## config.mk

```make
export PLATFORM = asap7
export DESIGN_NAME = mudi_unit
export DESIGN_NICKNAME = d
export VERILOG_FILES = /design/src/rtl/md_pkg.sv /design/src/rtl/md_div_iter.sv /design/src/rtl/mudi_unit.sv
export SDC_FILE = /design/constraint.sdc
export NUM_CORES = 2
export LEC_CHECK = 0
export BUFFER_PORTS_ARGS = -buffer_cell BUFx2_ASAP7_75t_R
export CAP_MARGIN = 20
export CORE_AREA = 1.2 1.2 38.4 38.6
export CORNER = TC
export CTS_CLUSTER_SIZE = 25
export DETAILED_ROUTE_END_ITERATION = 8
export DIE_AREA = 0 0 39.6 39.8
export PLACE_DENSITY = 0.84
export SLEW_MARGIN = 20
export SYNTH_ARGS = -nofsm -noshare
export SYNTH_HDL_FRONTEND = slang
export SYNTH_SLANG_ARGS = --single-unit
export TNS_END_PERCENT = 10
```

## constraint.sdc

```tcl
# times in ps, capacitances in fF
create_clock -name clk -period 1760 [get_ports clk]
set_clock_uncertainty 5 [all_clocks]
set_input_delay 176 -clock clk [delete_from_list [all_inputs] [get_ports clk]]
set_output_delay 176 -clock clk [all_outputs]
set_load 1 [all_outputs]
```

## src/rtl/md_pkg.sv

```systemverilog
// Shared op codes, FSM states and op-class helpers for the multiply/divide unit.
package md_pkg;

  typedef enum logic [3:0] {
    OP_MULT  = 4'd0,
    OP_MULTU = 4'd1,
    OP_DIV   = 4'd2,
    OP_DIVU  = 4'd3,
    OP_MADD  = 4'd4,
    OP_MADDU = 4'd5,
    OP_MSUB  = 4'd6,
    OP_MSUBU = 4'd7,
    OP_MTHI  = 4'd8,
    OP_MTLO  = 4'd9,
    OP_NOP   = 4'd15
  } md_op_e;

  typedef enum logic [1:0] {ST_IDLE, ST_MUL, ST_DIV} md_state_e;

  function automatic logic is_mul(logic [3:0] op);
    return op inside {OP_MULT, OP_MULTU, OP_MADD, OP_MADDU, OP_MSUB, OP_MSUBU};
  endfunction

  function automatic logic is_div(logic [3:0] op);
    return op inside {OP_DIV, OP_DIVU};
  endfunction

  function automatic logic is_signed(logic [3:0] op);
    return op inside {OP_MULT, OP_DIV, OP_MADD, OP_MSUB};
  endfunction

  function automatic logic is_acc(logic [3:0] op);
    return op inside {OP_MADD, OP_MADDU, OP_MSUB, OP_MSUBU};
  endfunction

  function automatic logic is_sub(logic [3:0] op);
    return op inside {OP_MSUB, OP_MSUBU};
  endfunction

endpackage

```

## src/rtl/md_div_iter.sv

```systemverilog
// Restoring unsigned divider core: one quotient bit per step, MSB first.
module md_div_iter #(
  parameter int WIDTH = 32
) (
  input  logic             clk,
  input  logic             reset_n,
  input  logic             load,
  input  logic             step,
  input  logic [WIDTH-1:0] dividend,
  input  logic [WIDTH-1:0] divisor,
  output logic             q_bit,
  output logic [WIDTH-1:0] quotient,
  output logic [WIDTH-1:0] remainder,
  output logic             last
);
  localparam int CW = $clog2(WIDTH + 1);

  logic [WIDTH-1:0] rem, quo, dvs;
  logic [CW-1:0]    cnt;
  logic [WIDTH:0]   rem_sh, diff;

  // quo doubles as the dividend shift register; its MSB feeds the partial remainder
  always_comb begin
    rem_sh = {rem, quo[WIDTH-1]};
    diff   = rem_sh - {1'b0, dvs};
    q_bit  = ~diff[WIDTH];
  end

  always_ff @(posedge clk) begin
    if (!reset_n) begin
      rem <= '0;
      quo <= '0;
      dvs <= '0;
      cnt <= '0;
    end else if (load) begin
      rem <= '0;
      quo <= dividend;
      dvs <= divisor;
      cnt <= CW'(WIDTH);
    end else if (step && cnt != '0) begin
      rem <= q_bit ? diff[WIDTH-1:0] : rem_sh[WIDTH-1:0];
      quo <= {quo[WIDTH-2:0], q_bit};
      cnt <= cnt - 1'b1;
    end
  end

  assign quotient  = quo;
  assign remainder = rem;
  assign last      = (cnt == '0);

endmodule

```

## src/rtl/mudi_unit.sv

```systemverilog
// EX-stage multiply/divide unit owning HI/LO: fixed-latency multiply/MAC,
// iterative restoring divide, flushable in flight.
module mudi_unit
  import md_pkg::*;
#(
  parameter int WIDTH   = 32,
  parameter int MUL_LAT = 5
) (
  input  logic             clk,
  input  logic             reset_n,
  input  logic             req_valid,
  input  logic [3:0]       req_op,
  input  logic [WIDTH-1:0] req_a,
  input  logic [WIDTH-1:0] req_b,
  output logic             req_ready,
  output logic             start,
  input  logic             flush,
  input  logic             rd_hi,
  output logic [WIDTH-1:0] hl_rdata,
  output logic             busy,
  output logic             done,
  output logic             div_by_zero
);
  localparam int CNT_MAX = (MUL_LAT > WIDTH + 1) ? MUL_LAT : WIDTH + 1;
  localparam int CW      = $clog2(CNT_MAX + 1);

  md_state_e        state;
  logic [CW-1:0]    cnt;
  logic [WIDTH-1:0] hi, lo, a_q, b_q;
  logic [3:0]       op_q;
  logic             a_neg, b_neg;

  logic             accept, sgn_in, div_load, div_step, div_last, div_qbit_unused;
  logic [WIDTH-1:0] mag_a, mag_b, div_quo, div_rem, q_fix, r_fix;
  logic             sx_a, sx_b;
  logic [2*WIDTH-1:0] prod, mul_res;

  assign busy      = (state != ST_IDLE);
  assign req_ready = !busy;
  assign accept    = req_valid && req_ready;
  assign start     = accept && (is_mul(req_op) || is_div(req_op));
  assign hl_rdata  = rd_hi ? hi : lo;

  assign sgn_in   = is_signed(req_op);
  assign mag_a    = (sgn_in && req_a[WIDTH-1]) ? -req_a : req_a;
  assign mag_b    = (sgn_in && req_b[WIDTH-1]) ? -req_b : req_b;
  assign div_load = start && is_div(req_op);
  assign div_step = (state == ST_DIV) && !div_last;

  md_div_iter #(.WIDTH(WIDTH)) u_div (
    .clk      (clk),
    .reset_n  (reset_n),
    .load     (div_load),
    .step     (div_step),
    .dividend (mag_a),
    .divisor  (mag_b),
    .q_bit    (div_qbit_unused),
    .quotient (div_quo),
    .remainder(div_rem),
    .last     (div_last)
  );

  // Sign-extend to 2*WIDTH so a single unsigned multiply yields the right low bits for both modes
  always_comb begin
    sx_a    = is_signed(op_q) && a_q[WIDTH-1];
    sx_b    = is_signed(op_q) && b_q[WIDTH-1];
    prod    = {{WIDTH{sx_a}}, a_q} * {{WIDTH{sx_b}}, b_q};
    mul_res = prod;
    if (is_acc(op_q))
      mul_res = is_sub(op_q) ? ({hi, lo} - prod) : ({hi, lo} + prod);
    q_fix = (a_neg ^ b_neg) ? -div_quo : div_quo;
    r_fix = a_neg ? -div_rem : div_rem;
  end

  always_ff @(posedge clk) begin
    if (!reset_n) begin
      state       <= ST_IDLE;
      cnt         <= '0;
      hi          <= '0;
      lo          <= '0;
      a_q         <= '0;
      b_q         <= '0;
      op_q        <= OP_NOP;
      a_neg       <= 1'b0;
      b_neg       <= 1'b0;
      done        <= 1'b0;
      div_by_zero <= 1'b0;
    end else begin
      done <= 1'b0;
      case (state)
        ST_IDLE: if (accept) begin
          if (req_op == OP_MTHI) hi <= req_a;
          else if (req_op == OP_MTLO) lo <= req_a;
          else if (start) begin
            op_q        <= req_op;
            a_q         <= req_a;
            b_q         <= req_b;
            a_neg       <= sgn_in && req_a[WIDTH-1];
            b_neg       <= sgn_in && req_b[WIDTH-1];
            div_by_zero <= 1'b0;
            state       <= is_div(req_op) ? ST_DIV : ST_MUL;
            cnt         <= is_div(req_op) ? CW'(WIDTH + 1) : CW'(MUL_LAT);
          end
        end
        default: if (flush) begin
          state <= ST_IDLE;
          cnt   <= '0;
        end else begin
          cnt <= cnt - 1'b1;
          if (cnt == CW'(1)) begin
            state <= ST_IDLE;
            done  <= 1'b1;
            if (state == ST_MUL) {hi, lo} <= mul_res;
            else if (b_q == '0) div_by_zero <= 1'b1;
            else begin
              hi <= r_fix;
              lo <= q_fix;
            end
          end
        end
      endcase
    end
  end

endmodule

```

# Word level (Yosys, flattened, before mapping)
# Index checks and enable logic that the tools add are counted.
op_classes:
  n_reduce_logical: 37
  n_addsub: 9
  n_eq_ne: 26
  mux: 52
  bitwise: 5
  mul: 1
op_table:
  columns: ["op", "n"]
  rows:
  - ["32-bit two-way mux", 23]
  - ["64-bit two-way mux", 2]
  - ["32-bit negator", 4]
  - ["64-bit adder", 1]
  - ["33-bit by 33-bit multiplier with 64-bit output", 1]
  - ["64-bit subtractor", 1]
  - ["6-bit two-way mux", 9]
  - ["33-bit by 32-bit subtractor with 33-bit output", 1]
  - ["4-bit by 3-bit == test with 1-bit output, second input constant", 8]
  - ["32-bit logical NOT", 1]
  - ["2-bit two-way mux", 8]
  - ["5-bit AND reduction", 3]
  - ["4-bit by 2-bit == test with 1-bit output, second input constant", 3]
  - ["2-bit != test, second input constant", 6]
  - ["2-bit nonzero test", 6]
  - ["4-bit nonzero test", 3]
  - ["6-bit nonzero test", 2]
  - ["6-bit by 1-bit subtractor with 6-bit output, second input constant", 2]
  - ["1-bit two-way mux", 10]
  - ["1-bit logical AND", 9]
  - ["4-bit == test, second input constant", 2]
  - ["4-bit logical NOT", 2]
  - ["8-bit AND reduction", 1]
  - ["6-bit by 1-bit == test with 1-bit output, second input constant", 1]
  - ["16 further kinds", 21]
totals:
  out_inout_bits: 37
  wordCells: 146
  in_bits: 73
  register_bits: 246

# Depth between registers and ports, before layout
depth:
  word_depth: 11
  ltp_mapped: 50
  mapped_depth_nobuf: 46

# Hierarchy
# Synthesis repeated with hierarchy kept, for this count alone.
hier_totals:
  cells_unflattened: 8601
  hier_area_um2: 929.985
modules_own_cells:
  columns: ["module", "cells_per_inst", "n_inst", "area_each_um2"]
  rows:
  - ["mudi_unit", 7737, 1, 823.624]
  - ["md_div_iter", 864, 1, 106.361]

# Worst setup path before layout
# OpenSTA, ideal clock, no wires.
synth_path:
  path_type: "register -> register"
  from: "register a_q[1]"
  to: "register hi[28]"
  path_slack_ps: 105.9
  arrival_time_ps: 1629.0
  t_required_ps: 1734.9
  path_stages_with_launch: 46
  synth_period_minus_slack_ps: 1654.1
  cell_sequence: "DFFHQNx1 > BUFx3 > BUFx2 > BUFx2 > BUFx2 > BUFx2 > NOR2x1 > FAx1 > INVx1 > FAx1 > OR3x1 > NOR2x1 > FAx1 > XOR2x2 > FAx1 > INVx1 > FAx1 > OR2x2 > [10 not listed] > AND5x1 > AO21x1 > XOR2x2 > XNOR2x2 > OR3x1 > AO21x1 > OA211x2 > OA21x2 > OAI21x1 > AOI21x1 > OA21x2 > OA21x2 > OA21x2 > OA21x2 > OR5x1 > OA211x2 > OA211x2 > NOR2x2"
synth_via:
  elab_chain_cells: 8
synth_rtl:
  columns: ["element", "line", "rtl"]
  rows:
  - ["from (decl)", "mudi_unit.sv:29", "logic [WIDTH-1:0] hi, lo, a_q, b_q;"]
  - ["from (signal assigned)", "mudi_unit.sv:96", "a_q <= req_a;"]
  - ["33-bit by 33-bit multiplier with 64-bit output *", "mudi_unit.sv:67", "prod = {{WIDTH{sx_a}}, a_q} * {{WIDTH{sx_b}}, b_q};"]
  - ["64-bit adder / 64-bit subtractor (equally long branches)", "mudi_unit.sv:70", "mul_res = is_sub(op_q) ? ({hi, lo} - prod) : ({hi, lo} + prod);"]
  - ["64-bit two-way mux", "mudi_unit.sv:70", null]
  - ["64-bit two-way mux *", "mudi_unit.sv:69", "if (is_acc(op_q))"]
  - ["32-bit two-way mux *", "mudi_unit.sv:113", "if (state == ST_MUL) {hi, lo} <= mul_res;"]
  - ["32-bit two-way mux *", "mudi_unit.sv:110", "if (cnt == CW'(1)) begin"]
  - ["32-bit two-way mux *", "mudi_unit.sv:105", "default: if (flush) begin"]
  - ["32-bit two-way mux *", "mudi_unit.sv:90", "case (state)"]
  - ["to (signal assigned)", "mudi_unit.sv:92", "if (req_op == OP_MTHI) hi <= req_a;"]
  - ["to (signal assigned)", "mudi_unit.sv:113", null]
  - ["to (signal assigned)", "mudi_unit.sv:116", "hi <= r_fix;"]
  - ["to (decl)", "mudi_unit.sv:29", null]
# Every way passes the cells marked *; elsewhere a longest branch is shown, timed or not. The select of a mux whose other input is x is not followed.
# A chain may end at the register's enable or synchronous reset.

# Worst setup path in the final report
layout_path:
  from: "register b_q[4]"
  to: "register hi[28]"
layout_via:
  elab_chain_cells: 8
layout_rtl:
  columns: ["element", "line", "rtl"]
  rows:
  - ["from (decl)", "mudi_unit.sv:29", null]
  - ["from (signal assigned)", "mudi_unit.sv:97", "b_q <= req_b;"]
  - ["33-bit by 33-bit multiplier with 64-bit output", "mudi_unit.sv:67", null]
  - ["64-bit adder / 64-bit subtractor (equally long branches)", "mudi_unit.sv:70", null]
  - ["64-bit two-way mux", "mudi_unit.sv:70", null]
  - ["64-bit two-way mux", "mudi_unit.sv:69", null]
  - ["32-bit two-way mux", "mudi_unit.sv:113", null]
  - ["32-bit two-way mux", "mudi_unit.sv:110", null]
  - ["32-bit two-way mux", "mudi_unit.sv:105", null]
  - ["32-bit two-way mux", "mudi_unit.sv:90", null]
# Parallel ways exist; a longest one is shown, timed or not. The select of a mux whose other input is x is not followed.

==> impl_metrics.csv <==
group,metric,value,unit
die,fp.dieW,39.60,microns
routing,vias_per_cell,7.820,
setup_path,critPathLaunch,"b_q[4]",
setup_path,worstPathRequired,1830,ps
synthesis,ys_async_sr_fraction,0,
setup_path,criticalPathCategory,"flip-flop to flip-flop",
timing,slew_headroom,0.2039,
synthesis,syn-num-nets,9362,
timing,worst_pin_slew,254.7,ps
cells_and_area,final_nets,9126,
synthesis,syn_inst,8263,
timing,hold_viol,0,
synthesis,syn_area_per_cell,0.1079,sq um
setup_path,crit_path_top_delay_cell,"DFFHQNx2",
placed_design,hpwl,17510,microns
setup_path,r2r_start,"b_q[4]",
timing,finalCriticalPeriod,1698,ps
synthesis,ys_warn_count,1,
clock_tree,numCtsBuffers,16,
synthesis,yosysSeqAreaShare,0.08043,
grt,grt_max_degree,127,
setup_path,critPathMaxStageDelay,121,ps
clock_tree,hold_buffers,0,
routing,drc,0,
clock_tree,cts_setup_buffers,0,
placed_design,dp.cells,8351,
grt,grt_pass1_vias,62340,
placed_design,port_buffers,109,
routing,m3_length,10700,microns
clock_tree,htreeDepth,1,
clock_tree,clock_sinks,246,
timing,setup_viol,0,
routing,drtAntennaViolNets,0,
cells_and_area,num-fill-cells,6593,
timing,finalSetupTns,0,ps
die,core_area,0.001374,sq mm
clock_tree,cts-root-buf,"BUFx8",
power,powerDensity,1863,mW/mm^2
routing,drtIter0Drc,1650,
die,die-area,0.001576,sq mm
routing,wl_m4,3904,microns
grt,gr-total-overflow,0,
clock_tree,cts_resized,0,
timing,clock.fmax,589.0,MHz
die,io_pins,110,
grt,grt_pass1_wl,33060,microns
worst_hold_path,hold_class,"flip-flop to flip-flop",
power,p_leak,0.8280,uW
cells_and_area,layout_common_cells,"INVx1, NOR2x1, FAx1",
timing,finalCritPeriodShare,0.9646,
grt,grt_use_total,0.1615,
die,initial_core_util,0.6490,
clock_tree,cts.path.max_buffers,3,
synthesis,synth_ff_type,"DFFHQNx1",
clock_tree,cts_tree,"built",
clock_tree,clock_latency,92,ps
setup_path,cp-end-kind,"flip-flop",
synthesis,synth_seq_cells,246,
setup_path,start_kind,"flip-flop",
timing,rsz0062_at_grt,"no",
cells_and_area,final_common_cell,"INVx1",
routing,vias,65520,
setup_path,reg2reg_slack,62,ps
job,cap_violations,0,
setup_path,crit_top_cell,"FAx1",
power,vdd_drop_max,1439,uV
synthesis,synth_cell_type_count,46,
status,status,"completed",
cells_and_area,diodes,0,
routing,wl_m2,5832,microns
cells_and_area,drive_gt1_frac,0.2770,
cells_and_area,final_cell_count_no_fill,8379,
cells_and_area,final_cell_area,893.6,sq um
setup_path,cp_max_fo,26,
clock_tree,clk_pin_slew,20,ps
placed_design,gp_congestion,0.6577,
die,die_y,39.80,microns
routing,wl_per_cell,2.522,microns
routing,first_pass_iters,6,
placed_design,placed_area,886.2,sq um
routing,wl,21140,microns
die,num_rows,137,
worst_hold_path,hp-start,"u_div.remainder[23]",
cells_and_area,syn_to_final_growth,0.1945,%
timing,drv_slew,0,
synthesis,synth.cell_area,891.8,sq um
setup_path,worst_ep_arrival_time,1767,ps
cell type report:
type	count	area (sq um)	area share
Multi-Input combinational cell	5490	695.9	0.7788
Inverter	2059	90.09	0.1008
Sequential cell	246	72.62	0.08127
Timing Repair Buffer	214	18.04	0.02018
Tap cell	343	10.00	0.01119
Clock buffer	24	6.153	0.006886
Clock inverter	3	0.7873	0.0008811
critical path: cells and delay by family (launching register included):
kind | cells | cell delay (ps)
XOR/XNOR | 5 | 232
flip-flops | 1 | 121
AO/OA/AOI/OAI | 14 | 399
adder cells (fa/ha/maj) | 7 | 423
buffers and inverters | 5 | 101
AND/OR/NAND/NOR | 10 | 377
registers in the layout, summed over array words and instances, names as in the netlist:
signal	count
u_div.cnt	6
u_div.remainder	32
b_neg	1
state	2
done	1
cnt	6
a_neg	1
u_div.quotient	32
u_div.dvs	32
hi	32
b_q	32
op_q	4
lo	32
a_q	32
div_by_zero	1
stage by stage:
stage	hold slack [ps]	utilization	power [uW]	worst slack [ps]
after floorplan	51.03	-	1366	105.9
after global placement	53.46	0.6449	1493	113.2
after detailed placement	55.71	0.6449	1507	83.78
after CTS	55.82	0.6499	1646	79.70
after global routing	59.15	0.6502	1707	13.59
final	57.14	0.6502	1664	62.30
cell usage after synthesis (all sizes together) (21+ instances only):
cell / n / share of area
INV: 2059 / 0.10
NOR2: 1164 / 0.11
FA: 1026 / 0.23
BUF: 468 / 0.038
XNOR2: 461 / 0.083
NAND2: 321 / 0.031
AO21: 312 / 0.031
XOR2: 280 / 0.050
DFFHQN: 246 / 0.080
OR2: 240 / 0.024
OA21: 233 / 0.027
MAJ: 227 / 0.033
AND2: 225 / 0.022
OA211: 208 / 0.027
AND3: 178 / 0.017
OR3: 158 / 0.015
AOI21: 65 / 0.0085
AO221: 57 / 0.0093
OAI21: 49 / 0.0064
OAI22: 46 / 0.0075
AND4: 42 / 0.0048
AO22: 31 / 0.0046
OR4: 22 / 0.0025
AND5: 21 / 0.0027
power by group:
| part | total, uW | internal [uW] | switching [uW] |
|---|---|---|---|
| sequential | 213 | 178 | 34.7 |
| combinational | 1310 | 583 | 726 |
| clock | 142 | 74.0 | 67.9 |
kinds of logic after synthesis:
| logic type | count (synthesis) | synth area share |
|---|---|---|
| AOI/OAI and AO/OA | 1098 | 0.1397 |
| xor gates and xnor gates | 741 | 0.1334 |
| adders and majority gates | 1253 | 0.2682 |
| buffers and inverters | 2527 | 0.1393 |
| DFF | 246 | 0.08043 |
| and+or+nand+nor | 2398 | 0.2389 |
worst paths after layout:
kind,to,depth (start not counted)
max,hi[28],41
min,u_div.remainder[23],1
max reg2reg,hi[28],41
min reg2reg,u_div.remainder[23],1
layer usage:
layer	part of all wire	GRT usage	up-vias
M1	-	-	22230
M2	0.28	0.3481	36750
M3	0.51	0.3404	5988
M4	0.18	0.06719	556
M5	0.031	0.02775	4
M6	0.0011	0.003726	2
M7	0.00052	0.002116	-
(Power assumes the default switching activity.)
